<file path="src/rtl/seq_tx_pkg.sv">
// -----------------------------------------------------------------------------
// seq_tx_pkg
// Shared constants for the sequence-detector family: the transmitter FSM state
// encoding and the default widths used by the serializer and the detectors.
// No ports (package).
// -----------------------------------------------------------------------------
package seq_tx_pkg;

   // Transmitter FSM state encoding (kept as plain constants so older
   // detector blocks can compare against them directly).
   localparam logic [1:0] ST_IDLE  = 2'b00;
   localparam logic [1:0] ST_SHIFT = 2'b01;
   localparam logic [1:0] ST_GAP   = 2'b10;
   localparam logic [1:0] ST_DONE  = 2'b11;

   // Default parameter values shared with the detector blocks.
   localparam int SEQ_PAT_W = 4;
   localparam int SEQ_CNT_W = 8;
   localparam int SEQ_GAP_W = 4;

endpackage

</file>
<file path="src/rtl/seq_tx_down_counter.sv">
// -----------------------------------------------------------------------------
// seq_tx_down_counter
// Loadable down-counter with a zero flag. Load has priority over decrement.
// Callers never decrement at zero, so no saturation logic is needed.
// Ports:
//   clk         rising-edge clock
//   reset_n     asynchronous active-low reset (count cleared to 0)
//   i_load      load i_load_val on the next edge
//   i_load_val  value to load
//   i_dec       decrement by one on the next edge (ignored when i_load=1)
//   o_zero      high while the registered count is 0
// -----------------------------------------------------------------------------
module seq_tx_down_counter #(
   parameter int W = 4
) (
   input  logic         clk,
   input  logic         reset_n,
   input  logic         i_load,
   input  logic [W-1:0] i_load_val,
   input  logic         i_dec,
   output logic         o_zero
);

   logic [W-1:0] r_count;

   // NOTE: state is updated with non-blocking assignments so every register
   // samples pre-edge values regardless of process evaluation order.
   always_ff @(posedge clk or negedge reset_n) begin
      if (!reset_n)    r_count <= '0;
      else if (i_load) r_count <= i_load_val;
      else if (i_dec)  r_count <= r_count - W'(1);
   end

   assign o_zero = (r_count == '0);

endmodule

</file>
<file path="src/rtl/sequence_tx_serializer.sv">
// -----------------------------------------------------------------------------
// sequence_tx_serializer
// Latches a PAT_W-bit pattern on an accepted start and shifts it out MSB-first,
// repeat_cnt+1 times, with `gap` idle cycles between repetitions. A one-cycle
// `done` pulse marks the last busy cycle; `abort` cancels without `done`.
// Ports:
//   clk, reset_n   clock, asynchronous active-low reset
//   start          transfer request (sampled only in IDLE)
//   abort          synchronous cancel (honoured outside IDLE)
//   pattern        bits to send, MSB first
//   repeat_cnt     extra repetitions
//   gap            idle cycles between repetitions
//   dout           serial data bit
//   dout_valid     dout carries a pattern bit
//   busy           transfer in progress
//   done           one-cycle completion pulse
// All outputs are registers.
// -----------------------------------------------------------------------------
module sequence_tx_serializer
   import seq_tx_pkg::*;
#(
   parameter int PAT_W = SEQ_PAT_W,
   parameter int CNT_W = SEQ_CNT_W,
   parameter int GAP_W = SEQ_GAP_W
) (
   input  logic             clk,
   input  logic             reset_n,
   input  logic             start,
   input  logic             abort,
   input  logic [PAT_W-1:0] pattern,
   input  logic [CNT_W-1:0] repeat_cnt,
   input  logic [GAP_W-1:0] gap,
   output logic             dout,
   output logic             dout_valid,
   output logic             busy,
   output logic             done
);

   localparam int               IDX_W   = $clog2(PAT_W);
   localparam logic [IDX_W-1:0] IDX_TOP = IDX_W'(PAT_W - 1);

   logic [1:0]       r_state;
   logic [1:0]       w_state_next;
   logic             r_armed;       // start accepted last edge; SHIFT begins next edge
   logic [PAT_W-1:0] r_pat;
   logic [PAT_W-1:0] r_shift;       // MSB is the bit on dout; zero outside SHIFT
   logic [PAT_W-1:0] w_shift_next;
   logic [GAP_W-1:0] r_gap;
   logic             r_dout_valid;
   logic             r_busy;
   logic             r_done;

   logic w_accept;
   logic w_idx_reload;
   logic w_idx_dec;
   logic w_rep_dec;
   logic w_gap_load;
   logic w_gap_dec;
   logic w_idx_zero;
   logic w_rep_zero;
   logic w_gap_zero;

   seq_tx_down_counter #(.W(IDX_W)) u_idx_cnt (
      .clk        (clk),
      .reset_n    (reset_n),
      .i_load     (w_accept | w_idx_reload),
      .i_load_val (IDX_TOP),
      .i_dec      (w_idx_dec),
      .o_zero     (w_idx_zero)
   );

   seq_tx_down_counter #(.W(CNT_W)) u_rep_cnt (
      .clk        (clk),
      .reset_n    (reset_n),
      .i_load     (w_accept),
      .i_load_val (repeat_cnt),
      .i_dec      (w_rep_dec),
      .o_zero     (w_rep_zero)
   );

   // Loaded with gap-1 so the zero flag rises on the last gap cycle.
   seq_tx_down_counter #(.W(GAP_W)) u_gap_cnt (
      .clk        (clk),
      .reset_n    (reset_n),
      .i_load     (w_gap_load),
      .i_load_val (r_gap - GAP_W'(1)),
      .i_dec      (w_gap_dec),
      .o_zero     (w_gap_zero)
   );

   // NOTE: every signal written here gets a default first, so no path leaves
   // it unassigned and no latch is inferred.
   always_comb begin
      w_state_next = r_state;
      w_accept     = 1'b0;
      w_idx_reload = 1'b0;
      w_idx_dec    = 1'b0;
      w_rep_dec    = 1'b0;
      w_gap_load   = 1'b0;
      w_gap_dec    = 1'b0;
      case (r_state)
         ST_IDLE: begin
            // The armed cycle holds off a second start until SHIFT is entered.
            if (r_armed)    w_state_next = ST_SHIFT;
            else if (start) w_accept     = 1'b1;
         end
         ST_SHIFT: begin
            if (abort)            w_state_next = ST_IDLE;
            else if (!w_idx_zero) w_idx_dec    = 1'b1;
            else if (w_rep_zero)  w_state_next = ST_DONE;
            else begin
               w_rep_dec = 1'b1;
               if (r_gap != '0) begin
                  w_state_next = ST_GAP;
                  w_gap_load   = 1'b1;
               end else begin
                  w_idx_reload = 1'b1;
               end
            end
         end
         ST_GAP: begin
            if (abort)            w_state_next = ST_IDLE;
            else if (!w_gap_zero) w_gap_dec    = 1'b1;
            else begin
               w_state_next = ST_SHIFT;
               w_idx_reload = 1'b1;
            end
         end
         default: w_state_next = ST_IDLE;   // ST_DONE: one cycle, abort or not
      endcase
   end

   // Entering SHIFT without a decrement means a new repetition starts.
   always_comb begin
      w_shift_next = '0;
      if (w_state_next == ST_SHIFT) begin
         if (w_idx_dec) w_shift_next = {r_shift[PAT_W-2:0], 1'b0};
         else           w_shift_next = r_pat;
      end
   end

   // Outputs are registered from the next state so they line up with r_state.
   always_ff @(posedge clk or negedge reset_n) begin
      if (!reset_n) begin
         r_state      <= ST_IDLE;
         r_armed      <= 1'b0;
         r_pat        <= '0;
         r_gap        <= '0;
         r_shift      <= '0;
         r_dout_valid <= 1'b0;
         r_busy       <= 1'b0;
         r_done       <= 1'b0;
      end else begin
         r_state      <= w_state_next;
         r_armed      <= w_accept;
         r_shift      <= w_shift_next;
         r_dout_valid <= (w_state_next == ST_SHIFT);
         r_busy       <= (w_state_next != ST_IDLE);
         r_done       <= (w_state_next == ST_DONE);
         if (w_accept) begin
            r_pat <= pattern;
            r_gap <= gap;
         end
      end
   end

   assign dout       = r_shift[PAT_W-1];
   assign dout_valid = r_dout_valid;
   assign busy       = r_busy;
   assign done       = r_done;

endmodule

</file>
<file path="config.mk">
export PLATFORM = ihp-sg13g2
export DESIGN_NAME = sequence_tx_serializer
export DESIGN_NICKNAME = d
export VERILOG_FILES = /design/src/rtl/seq_tx_pkg.sv /design/src/rtl/seq_tx_down_counter.sv /design/src/rtl/sequence_tx_serializer.sv
export SDC_FILE = /design/constraint.sdc
export NUM_CORES = 1
export LEC_CHECK = 0
export BUFFER_PORTS_ARGS = -buffer_cell sg13g2_buf_2
export CAP_MARGIN = 20
export CORE_MARGIN = 20
export CORE_UTILIZATION = 50
export DETAILED_ROUTE_END_ITERATION = 7
export PLACE_DENSITY_LB_ADDON = 0.3
export SLEW_MARGIN = 10
export SYNTH_ARGS = -nofsm -noshare
export SYNTH_HDL_FRONTEND = slang
export SYNTH_SLANG_ARGS = --single-unit
export TNS_END_PERCENT = 50
</file>
<file path="constraint.sdc">
create_clock -name clk -period 3.66 [get_ports clk]
set_input_delay 0.549 -clock clk [delete_from_list [all_inputs] [get_ports clk]]
set_output_delay 0.549 -clock clk [all_outputs]
set_load 0.005 [all_outputs]
</file>
After elaboration in Yosys (flattened, before gate mapping)
Cells that the tools add are included.
Cells by class
  add/sub/neg operators: 4
  eq/ne operators: 4
  mux-type cells: 41
  bitwise logic cells: 1
  reductions and logical operators: 9
Operator list (number)
  $mux 1: 24
  $mux 2: 9
  $mux 4: 4
  $mux 8: 2
  $logic_not 8->1: 1
  $reduce_bool 2->1: 4
  $sub 4x1->4 const B: 2
  $sub 8x1->8 const B: 1
  $pmux 2 s3: 1
  $eq 2x1->1 const B: 2
  $eq 2x2->1 const B: 2
  $logic_not 2->1: 2
  $logic_not 4->1: 1
  $reduce_bool 4->1: 1
  $pmux 1 s2: 1
  $sub 2x1->2 const B: 1
  $or 1x1->1: 1
Word-level totals
  register bits after elaboration: 32
  input port bits: 20

Longest topological paths before layout
Gate-level depths: netlist of the first run.
  depth in word-level cells: 8
  depth in mapped cells: 6
  gate-level depth less buffers: 6

By module
From an unflattened synthesis of the first run, not the netlist that was laid out.
Unflattened totals
  cell total of the unflattened synthesis: 156
  area, all modules: 2868.5 µm²
By module, submodules not included
  sequence_tx_serializer: instances 1, cells an instance 75, area an instance 1491.4 µm²
  seq_tx_down_counter at u_rep_cnt: instances 1, cells an instance 46, area an instance 772.9 µm²
  seq_tx_down_counter at u_gap_cnt: instances 1, cells an instance 25, area an instance 424.6 µm²
  seq_tx_down_counter at u_idx_cnt: instances 1, cells an instance 10, area an instance 179.6 µm²

Worst setup path before layout of the first run
Ideal clock, no wire load.
  path kind: input to register
  from: input abort
  to: register u_gap_cnt.r_count[2]
  arrival time: 1.419 ns
  path slack: 2.103 ns
  stages on the path: 5
  buffers on the path: 0
  path through: nand2b_2 nor4_2 nand3b_1 nor2b_1 a221oi_1
Between the ends
  longest elaborated chain between the ends: 3
  elaborated cells between the ends (all ways): 6
Ends and longest elaborated chain
  from (decl): line sequence_tx_serializer.sv:29  | input logic abort,
  $mux 1, on equally long branches: line sequence_tx_serializer.sv:108, sequence_tx_serializer.sv:122
  $mux 1: line sequence_tx_serializer.sv:101  | case (r_state)
  $mux 4 or $reduce_bool 2->1 (tied branches)
  to (signal assigned): line seq_tx_down_counter.sv:30  | else if (i_load) r_count <= i_load_val;
  to (signal assigned): line seq_tx_down_counter.sv:31  | else if (i_dec) r_count <= r_count - W'(1);
  to (decl): line seq_tx_down_counter.sv:24  | logic [W-1:0] r_count;
Parallel ways exist; a longest one is shown, timed or not.
A chain may end at the register's enable or synchronous reset.

Worst setup path after layout of the first run
  from: input start
  to: register r_gap[3]
Between the ends
  longest elaborated chain between the ends: 3
Ends and longest elaborated chain
  from (decl): line sequence_tx_serializer.sv:28  | input logic start,
  $mux 1: line sequence_tx_serializer.sv:105  | else if (start) w_accept = 1'b1;
  $mux 1: line sequence_tx_serializer.sv:104  | if (r_armed) w_state_next = ST_SHIFT;
  $mux 1: line sequence_tx_serializer.sv:101
  to (signal assigned): line sequence_tx_serializer.sv:162  | r_gap <= gap;
  to (decl): line sequence_tx_serializer.sv:48  | logic [GAP_W-1:0] r_gap;
Every way passes these cells.

==> summary.md, run 1 <==
| Metric | Value |
|---|---|
| DR vias | 1233 |
| ANT nets after route | 0 |
| H-Tree Depth | 3 |
| Crit. End Element | register |
| Clock skew | ~4 ps |
| Synthesized area | 0.00285 mm^2 |
| Max-Cap Viols | 0 |
| IO buf count | 23 |
| Vias per cell | approximately 6.3 |
| Flops & latches, synth | 32 |
| Fill count | 299 |
| Worst skew pair latency | around 220 ps |
| Grt total ovfl | 0 |
| Final setup TNS | 0 ps |
| Actual slew at the worst max-slew pin | between 600 and 700 ps |
| Initial antenna violation count | 0 |
| Area added between synthesis and finish | 13.2% |
| Register area share after synthesis | about 55% |
| WL final | 4550 um |
| RSZ-0062 raised after global routing | false |
| Dpl ws | between 1500 and 2000 ps |
| Data arrival time of the worst path | between 1500 and 2000 ps |
| Initial core utilization | a little over half |
| Worst setup margin | ~2000 ps |
| Num ports | 24 |
| Vias in the first global route | ~1200 |
| Core footprint | between 0.005 and 0.006 mm^2 |
| P_leak | between 150 and 200 nW |
| Drt pass-1 iters | 4 |
| Synthesized Nets | roughly 180 |
| Final period util | ~46% |
| Post-Synthesis Cells | about 160 |
| Hold WC Path Type | register to register |
| Tap cells | 0 |
| Final Wtd Congestion | 0.503 |
| Most used routing layer | Metal2 |
| GR Layer Usage Metal4 | 0% |
| PwrDens | between 300 and 400 mW/mm^2 |
| Buffer depth of the longest clock path | 2 |
| Post-synth cell types | 26 |
| Routed WL per cell | 23.2 um |
| Period minus WS final | 1700 ps |
| Share of the synthesized area in the top cell type | 55.0% |
| Hold_buf cts | 0 |
| Number of synthesis warnings | 1 |
| Slew headroom | between 70% and 80% |
| Metal3 Use GR | about 8% |
| CTS root buffer | buf_4 |
| Final number of hold-violating endpoints | 0 |
| Share of layout cells above drive strength 1 | a little under a fifth |
| FP Rows | 19 |
| Overall power | ~1.2 mW |
| Run status | finished, final reports clean |
| Largest net degree at the start of global routing | 9 |
| Worst-path maximum fanout | 8 |
| Drt drc | 0 |
| Post_cts resized | 0 |
| Post-Syn Area per Cell | 17.9 um^2 |
| Diodes inserted | 0 |
| WP data required | between 3000 and 4000 ps |
| Post CTS Setup Buffer Count | 0 |
| Main area contributors after synthesis | dfrbpq_1, mux2_1, o21ai_1 |
| CTS tree | done |
| Worst vdd ir | 0.00335 V |
| Grt Metal2 use | about an eighth |
| Total CTS buffers | 9 |
| Die height | about 120 um |
| Startpoint types | input pin |
| Dominant cell type by area after synthesis | dfrbpq_1 |
| Clk slew on worst S/H paths | ~40 ps |
| Critical path class | input pin to register |
| FMAX | roughly 590 MHz |
| Slew Limit Fails | 0 |
| Die area | 0.0133 mm^2 |
| Die W | between 100 and 150 um |
| Clk sinks | 32 |
| Final #Nets | roughly 220 |
| Commonest register cell after synthesis | dfrbpq_1 |
| Total GRT Usage | between 5 and 6% |
| Detailed Place HPWL | between 3000 and 4000 um |
| DRT iter0 DRCs | 67 |
| Final setup vio count | 0 |
| Global-route wire length before repair | between 7000 and 8000 um |
| Max-fanout violation count | 0 |
## cell usage after synthesis, drive strengths merged (3+ instances only)
cell and instances:
nor2 9, nor2b 5, a21oi 3, o21ai 17
buf 3, nand2 18, inv 9, mux2 11
or2 4, nand3b 4, nand4 3, nand2b 6
a221oi 3, and2 4, nor4 7, dfrbpq 32
nor3 5, nand3 7
## through the flow
step | instances | instance area, um^2 | hold WS (ps) | util, %
after floorplan | 159 | 2850 | 263 | -
after global placement | 187 | 3100 | 286 | 57.2
after detailed placement | 187 | 3100 | 292 | 57.2
after CTS | 196 | 3230 | 304 | 59.6
after global routing | 196 | 3230 | 316 | 59.6
final | 196 | 3230 | 295 | 59.6
## state kept, by name (all words and copies together) (netlist names)
name and cells:
dout_valid 1, r_gap 4, r_state 2, r_shift 4, u_idx_cnt.r_count 2, u_rep_cnt.r_count 8
r_armed 1, u_gap_cnt.r_count 4, r_pat 4, done 1, busy 1
## final timing paths
kind	from	end	slack, ps	cells past startpoint
min in group asynchronous	reset_n	r_pat[3]$_DFFE_PN0P_	560	1
hold / removal	r_pat[0]$_DFFE_PN0P_	r_shift[0]$_DFF_PN0_	290	2
setup reg to reg	r_state[0]$_DFF_PN0_	r_gap[3]$_DFFE_PN0P_	2080	4
setup / recovery	start	r_gap[3]$_DFFE_PN0P_	1960	6
hold reg to reg	r_pat[0]$_DFFE_PN0P_	r_shift[0]$_DFF_PN0_	290	2
max in group asynchronous	reset_n	u_rep_cnt.r_count[6]$_DFFE_PN0P_	2600	3
## metal layers
| layer | wire, um | up-vias |
|---|---|---|
| Metal5 | 0 | - |
| Metal4 | 95 | 0 |
| Metal3 | 2080 | 28 |
| Metal2 | 2380 | 542 |
| Metal1 | - | 663 |
## worst max-delay path, stage by stage
cell and delay [ps]:
buf_2 60, inv_1 30, nor4_1 500, buf_1 270, buf_1 200, mux2_1 190
## cell usage in the layout, fill, tap and decap left out, types with 5 or more instances in the layout
| master | synthesis | layout |
|---|---|---|
| dfrbpq_1 | 32 | 32 |
| buf_2 | 0 | 23 |
| nand2_1 | 18 | 18 |
| o21ai_1 | 17 | 17 |
| mux2_1 | 11 | 11 |
| inv_1 | 9 | 9 |
| nor2_1 | 9 | 9 |
| buf_4 | 0 | 9 |
| buf_1 | 3 | 8 |
| nand3_1 | 7 | 7 |
| nor4_1 | 5 | 5 |
| nor2b_1 | 5 | 5 |
| nand2b_1 | 5 | 5 |
## cell families after synthesis
kind of cell / share of synthesized area [%]
simple gates: 24.4
flops: 55.0
compound gates: 9.09
buf+inv: 2.48
mux: 7.00
xor+xnor: 2.04
## power breakdown
part	internal, mW	switching, mW
Sequential	0.668	0.0669
Clock	0.0896	0.0775
Combinational	0.135	0.118
Total	0.893	0.262
## cell type report
| type | instances | area (um^2) | share of cell area [%] |
|---|---|---|---|
| clock buffers | 9 | 131 | 4.05 |
| multi-input cells | 115 | 1210 | 37.6 |
| repair buffers | 31 | 267 | 8.26 |
| flip-flops and latches | 32 | 1570 | 48.6 |
| inverters | 9 | 49.0 | 1.52 |
Note: power is estimated with default switching activity, not from simulation.
==> run 2, diff against run 1 <==
ABC_AREA = 1   (was unset)
clock period = 1.5 ns   (was 3.66 ns; I/O delays follow)
==> run 2 against run 1 <==
Net effect:
- synthesized area fell by 0.95%
- register-to-register slack got worse by 1900 ps
- synthesized cell count grew 11%
- core utilization grew 0.25 points
- sequential cell count is the same
- total power increased by 140%
- combinational power grew to 2.5 times the previous value
- first-iteration DRC count down 7.5%
- sequential power increased by 140%
- routed wire length shrank 3.4%
- highest routed layer unchanged
==> summary.md, run 2 <==
| Metric | Value |
|---|---|
| Final setup vio count | 0 (unchanged) |
| Post-Synthesis Cells | 176 (+11%) |
| Total GRT Usage | 5.14% (+0.066 points) |
| Max reg flops | 8 (unchanged) |
| Clk sinks | 32 (unchanged) |
| Register area share after synthesis | 55.5% (+0.53 points) |
| IO buf count | 23 (unchanged) |
| Share of the synthesized area in the top cell type | 55.5% (+0.53 points) |
| DRT iter0 DRCs | 62 (-7.5%) |
| WL final | 4400 um (-3.4%) |
| Hold Crit Endpoint | u_rep_cnt.r_count[0]$_DFFE_PN0P_ |
| Dpl ws | 82.5 ps (-1610 ps) |
| Period minus WS final | about 1400 ps |
| Num ports | 24 (unchanged) |
| Post-synth cell types | 24 (-7.7%) |
| Worst reg-to-reg setup slack | 130 ps (-1950 ps) |
| Routed WL per cell | 20.3 um (-13%) |
| Grt total ovfl | 0 (unchanged) |
| Max-fanout violation count | 0 (unchanged) |
| Max-Cap Viols | 0 (unchanged) |
| Buffer depth of the longest clock path | 2 (unchanged) |
| Hold Crit Depth | 3 (+1) |
| Flops & latches, synth | 32 (unchanged) |
| Placed cell area | 0.00308 mm^2 (-0.70%) |
| Vias per cell | 5.74 (-8.8%) |
| CTS tree | done |
| FP Rows | 19 (unchanged) |
| Total CTS buffers | 9 (unchanged) |
| Most flop-heavy register | u_rep_cnt.r_count |
| Commonest register cell after synthesis | dfrbpq_1 |
| Die height | 115 um (-0.31%) |
| Largest net degree at the start of global routing | 9 (unchanged) |
| Area added between synthesis and finish | 14.0% |
| Hold WC Path Type | input pin to register |
| Tap cells | 0 (unchanged) |
| Synthesized Nets | 196 (+9.5%) |
| Most common cell after layout, fill and taps aside | dfrbpq_1 |
| WP data required | 1600 ps (-2160 ps) |
| Routed wl Metal4 | 103 um (+8.4%) |
| DR vias | 1245 (+0.97%) |
| FMAX | around 730 MHz |
| Drt drc | 0 (unchanged) |
| Slew Limit Fails | 0 (unchanged) |
| Metal2 WL | 2390 um (+0.42%) |
| Core footprint | 0.00538 mm^2 (-0.64%) |
| Actual slew at the worst max-slew pin | 217 ps (-405 ps) |
| Data arrival time of the worst path | 1470 ps (-330 ps) |
| FF-to-FF End | u_rep_cnt.r_count[0]$_DFFE_PN0P_ |
| Worst setup margin | 133 ps (-1830 ps) |
| Worst-path maximum fanout | 8 (unchanged) |
| Worst vdd ir | 0.00662 V (+98%) |
| Routed wl Metal3 | 1900 um (-8.4%) |
| Drt pass-1 iters | 4 (unchanged) |
| Reg2Reg Launch Point | u_rep_cnt.r_count[0]$_DFFE_PN0P_ |
| H-Tree Depth | 3 (unchanged) |
| Number of synthesis warnings | 1 (unchanged) |
| Diodes inserted | 0 (unchanged) |
| Crit. End Element | register |
| Initial core utilization | 52.5% (-0.17 points) |
| Commonest cells after routing, fill and taps aside | dfrbpq_1, nand2_1, inv_1 |
| Crit. Startpoint | u_rep_cnt.r_count[0]$_DFFE_PN0P_ |
| Dominant cell type by area after synthesis | dfrbpq_1 |
| Critical path class | register to register |
| PwrDens | 870 mW/mm^2 (+140%) |
| Final period util | between 90% and 100% |
| Final Wtd Congestion | 0.495 (-1.7%) |
| Post-Syn Area per Cell | 16.1 um^2 (-11%) |
| Slew headroom | 91.3% (+16 points) |
| Share of layout cells above drive strength 1 | 19.4% (+0.99 points) |
| Run status | finished, final reports clean |
| Detailed Place HPWL | 3470 um (-1.1%) |
| Die W | 115 um (-0.31%) |
| P_leak | 153 nW (+1.9%) |
| Main area contributors after synthesis | dfrbpq_1, nand2_1, inv_1 |
| Startpoint types | register |
| Initial antenna violation count | 0 (unchanged) |
| Most common cell in the netlist | dfrbpq_1 |
| CTS root buffer | buf_4 |
| ANT nets after route | 0 (unchanged) |
| Die area | 0.0133 mm^2 (-0.62%) |
| Final number of hold-violating endpoints | 0 (unchanged) |
| Final #Nets | 239 (+9.6%) |
| Worst skew pair latency | 220 ps (about the same) |
| Most frequent cells after synthesis | dfrbpq_1, nand2_1, inv_1 |
| Final Cell Area | 0.00322 mm^2 (-0.22%) |
| Clock skew | 4.27 ps (+0.308 ps) |
| Vias in the first global route | 1278 (+2.7%) |
| Hold_buf cts | 0 (unchanged) |
| Min-delay src | repeat_cnt[0] |
| Global-route wire length before repair | 7230 um (-3.2%) |
| Reg2Reg Depth | 9 (+5) |
| Synthesized area | 0.00283 mm^2 (-0.95%) |
| Clk slew on worst S/H paths | 40 ps (about the same) |
[run 2: cell count changes after synthesis, moves of 4 or more]
cell      change
nand2b_1      -4
a21oi_1       +9
inv_1        +16
or2_1         -4
nand3b_1      -4
o21ai_1       -4
nand2_1       +9
mux2_1        -7
nor2_1        +9
[run 2: worst max-delay path by stage]
stage	slack, ps	to
final	130	u_rep_cnt.r_count[0]$_DFFE_PN0P_
after floorplan	250	u_gap_cnt.r_count[2]$_DFFE_PN0P_
after detailed placement	80	u_rep_cnt.r_count[0]$_DFFE_PN0P_
after global placement	160	u_rep_cnt.r_count[2]$_DFFE_PN0P_
after global routing	-6	u_rep_cnt.r_count[0]$_DFFE_PN0P_
after CTS	60	u_rep_cnt.r_count[0]$_DFFE_PN0P_
[run 2: where the power goes]
| part | internal, mW | switching (mW) | total (mW) |
|---|---|---|---|
| clock | 0.219 | 0.188 | 0.407 |
| combinational | 0.276 | 0.358 | 0.634 |
| sequential | 1.64 | 0.121 | 1.76 |
| total | 2.13 | 0.667 | 2.80 |
[run 2: cell families (layout without fill, tap and decap cells)]
kind of cell	count (synthesis)	count (layout)	synth area share, %
AO/OA/AOI/OAI	28	28	9.51
XOR/XNOR	4	4	2.06
buffers and inverters	29	70	6.42
flip-flops	32	32	55.5
multiplexers	4	4	2.57
AND/OR/NAND/NOR	79	79	24.0
[run 2: through the flow]
stage	hold slack (ps)	power [mW]	util [%]	std cells	TNS (ps)
floorplan	264	2.21	-	176	0
global placement	272	2.37	57.2	207	0
detailed placement	283	2.41	57.2	207	0
CTS	175	2.82	59.6	216	0
global route	166	2.96	59.9	217	-5.69
finish	181	2.80	59.9	217	0
[run 2: layer usage]
layer | up-vias | global-route usage, % | share of wire [%]
Metal1 | 685 | - | -
Metal2 | 533 | 13.3 | 54
Metal3 | 27 | 7.89 | 43
Metal4 | 0 | 0 | 2.3
Metal5 | - | 0 | 0
[run 2: layout make-up]
type | count | area [um^2]
Clock buffer | 9 | 131
Fill cell | 282 | 2160
Sequential cell | 32 | 1570
Multi-Input combinational cell | 115 | 1080
Timing Repair Buffer | 36 | 310
Inverter | 25 | 136
[run 2: worst max-delay path, stage by stage, from the launching register on]
cell and delay (ps):
dfrbpq_1 210, nor2_2 90, nand3_1 130, nor3_2 130
nand3_1 110, buf_4 100, nand2_1 70, buf_1 180
xor2_1 150, o21ai_1 70
[run 2: what timing repair did]
action                     in CTS  in global routing
resized for setup               0                  0
setup endpoints to repair       0                 15
setup buffers                   0                  1
==> run 3, diff against run 2 <==
PLACE_DENSITY = 0.84   (was unset)
PLACE_DENSITY_LB_ADDON = unset   (was 0.3)
==> run 3 against run 2 <==
Net effect:
- critical path depth grew 2
- sequential share of layout area down 0.22 points
- clock power grew 1%
- largest cell class unchanged
- largest power group unchanged
- highest routed layer unchanged
==> summary.md, run 3 (synthesis gave the netlist of run 2 again) <==
| Metric | Value |
|---|---|
| Max reg flops | 8 (unchanged) |
| FP Rows | 19 (unchanged) |
| Area added between synthesis and finish | 14.5% |
| Worst vdd ir | 0.00439 V (-34%) |
| Diodes inserted | 0 (unchanged) |
| Core Util, Final | 60.2% (+0.27 points) |
| Final Wtd Congestion | 0.503 (+1.7%) |
| Detailed Place HPWL | 3340 um (-3.6%) |
| Startpoint types | register |
| Drt pass-1 iters | 4 (unchanged) |
| CTS root buffer | buf_4 |
| Hold Crit Depth | 3 (unchanged) |
| Run status | finished, final reports clean |
| Slowest stage delay, CP | 210 ps (about the same) |
| P_leak | 151 nW (-1.4%) |
| Hold WC Path Type | input pin to register |
| Slowest CP cell | dfrbpq_1 |
| Clock skew | 6.63 ps (+2.36 ps) |
| Initial antenna violation count | 0 (unchanged) |
| Reg2Reg Depth | 11 (+2) |
| RSZ-0062 raised after global routing | false |
| Post_cts resized | 0 (unchanged) |
| Total CTS buffers | 9 (unchanged) |
| Share of layout cells above drive strength 1 | 19.2% (-0.18 points) |
| Grt total ovfl | 0 (unchanged) |
| CTS tree | done |
| DRT iter0 DRCs | 70 (+13%) |
| WL final | 4300 um (-2.2%) |
| Crit path cell chain | nor2_2 > nand3_1 > nor3_2 > nand3_1 > buf_4 > nand2_2 > nand2_1 > nand2_2 > nor2_2 > xor2_1 > o21ai_1 |
| Die area | 0.0133 mm^2 (unchanged) |
| Num ports | 24 (unchanged) |
| H-Tree Depth | 3 (unchanged) |
| Final setup vio count | 0 (unchanged) |
| Core footprint | 0.00538 mm^2 (unchanged) |
| Worst-path maximum fanout | 6 (-2) |
| IO buf count | 23 (unchanged) |
| Commonest cells after routing, fill and taps aside | dfrbpq_1, nand2_1, inv_1 |
| Most flop-heavy register | u_rep_cnt.r_count |
| Clk sinks | 32 (unchanged) |
| Total GRT Usage | 5.21% (+0.064 points) |
| Actual slew at the worst max-slew pin | 234 ps (+17.1 ps) |
| WP data required | 1590 ps (about the same) |
| Clk slew on worst S/H paths | 40 ps (about the same) |
| Crit. End Element | register |
| Final setup TNS | 0 ps (unchanged) |
| Vias in the first global route | 1296 (+1.4%) |
| Initial core utilization | 52.5% (unchanged) |
| Slew Limit Fails | 0 (unchanged) |
| WHS | 183 ps (+2.60 ps) |
| Critical path class | register to register |
| Max-fanout violation count | 0 (unchanged) |
| Die height | 115 um (unchanged) |
| DR vias | 1221 (-1.9%) |
| Die W | 115 um (unchanged) |
| Max-Cap Viols | 0 (unchanged) |
| Drt drc | 0 (unchanged) |
| Worst skew pair latency | 220 ps (about the same) |
| Routed wl Metal4 | 55 um (-47%) |
| Global-route wire length before repair | 7190 um (-0.59%) |
| ANT nets after route | 0 (unchanged) |
| Routed WL per cell | 19.6 um (-3.1%) |
| Final period util | 89.8% (-1.3 points) |
| FMAX | 742 MHz (+1.5%) |
| Buffer depth of the longest clock path | 2 (unchanged) |
| Final number of hold-violating endpoints | 0 (unchanged) |
| Tap cells | 0 (unchanged) |
| Most common cell after layout, fill and taps aside | dfrbpq_1 |
| Slew headroom | 90.7% (-0.68 points) |
| Metal2 WL | 2270 um (-4.9%) |
| Period minus WS final | 1350 ps (-19.7 ps) |
| Final #Nets | 241 (+0.84%) |
| Vias per cell | 5.58 (-2.8%) |
| PwrDens | 866 mW/mm^2 (-0.45%) |
| Largest net degree at the start of global routing | 9 (unchanged) |
| Routed wl Metal3 | 1970 um (+3.5%) |
| Data arrival time of the worst path | 1440 ps (-30 ps) |
==> run 3: cell count changes in the layout (fill, tap and decap cells not counted) <==
cell	change
buf_1	+2
==> run 3: path summary, 6_finish.rpt <==
kind / start / to / slack, ps
worst max-delay path: u_rep_cnt.r_count[0]$_DFFE_PN0P_ / u_gap_cnt.r_count[2]$_DFFE_PN0P_ / 150
worst min-delay path: repeat_cnt[7] / u_rep_cnt.r_count[7]$_DFFE_PN0P_ / 180
worst max register to register: u_rep_cnt.r_count[0]$_DFFE_PN0P_ / u_gap_cnt.r_count[2]$_DFFE_PN0P_ / 150
worst min register to register: r_shift[1]$_DFF_PN0_ / r_shift[2]$_DFF_PN0_ / 290
max in group asynchronous: reset_n / r_pat[2]$_DFFE_PN0P_ / 880
min in group asynchronous: reset_n / r_shift[3]$_DFF_PN0_ / 250
==> run 3: where the power goes <==
part	switching (mW)	internal [mW]	total [mW]
registers	0.119	1.64	1.76
clock network	0.192	0.219	0.411
logic	0.353	0.279	0.632
total	0.665	2.14	2.80
==> run 3: final cells by class <==
cell class	instances	area (um^2)
clock buffer	9	131
fill	287	2140
inverter	25	136
multi-input combinational	115	1080
sequential	32	1570
timing repair buffer	38	325
==> run 3: metrics by stage <==
stage	power (mW)	std cells	worst slack, ps	area (um^2)
6_report	2.80	219	152	3240
5_1_grt	2.97	219	9.89	3240
4_1_cts	2.82	218	16.2	3220
3_5_place_dp	2.41	209	37.0	3090
3_3_place_gp	2.38	209	56.3	3090
2_1_floorplan	2.21	176	251	2830
==> run 3: layer usage <==
| metal | GRT usage, % | vias up | part of all wire (%) |
|---|---|---|---|
| Metal2 | 12.7 | 524 | 53 |
| Metal3 | 8.62 | 11 | 46 |
| Metal5 | 0 | - | 0 |
| Metal4 | 0 | 0 | 1.3 |
| Metal1 | - | 686 | - |
==> run 3: worst max-delay path: cells and delay by family, from the launching register on <==
| kind | cells | cell delay [ps] |
|---|---|---|
| buffers and inverters | 1 | 110 |
| and+or+nand+nor | 8 | 720 |
| xor gates and xnor gates | 1 | 100 |
| DFF | 1 | 210 |
| AOI/OAI and AO/OA | 1 | 80 |
==> run 3: repair_timing <==
item	in CTS	in global routing
setup buffers	0	1
setup endpoints to repair	0	11
hold buffers	0	0
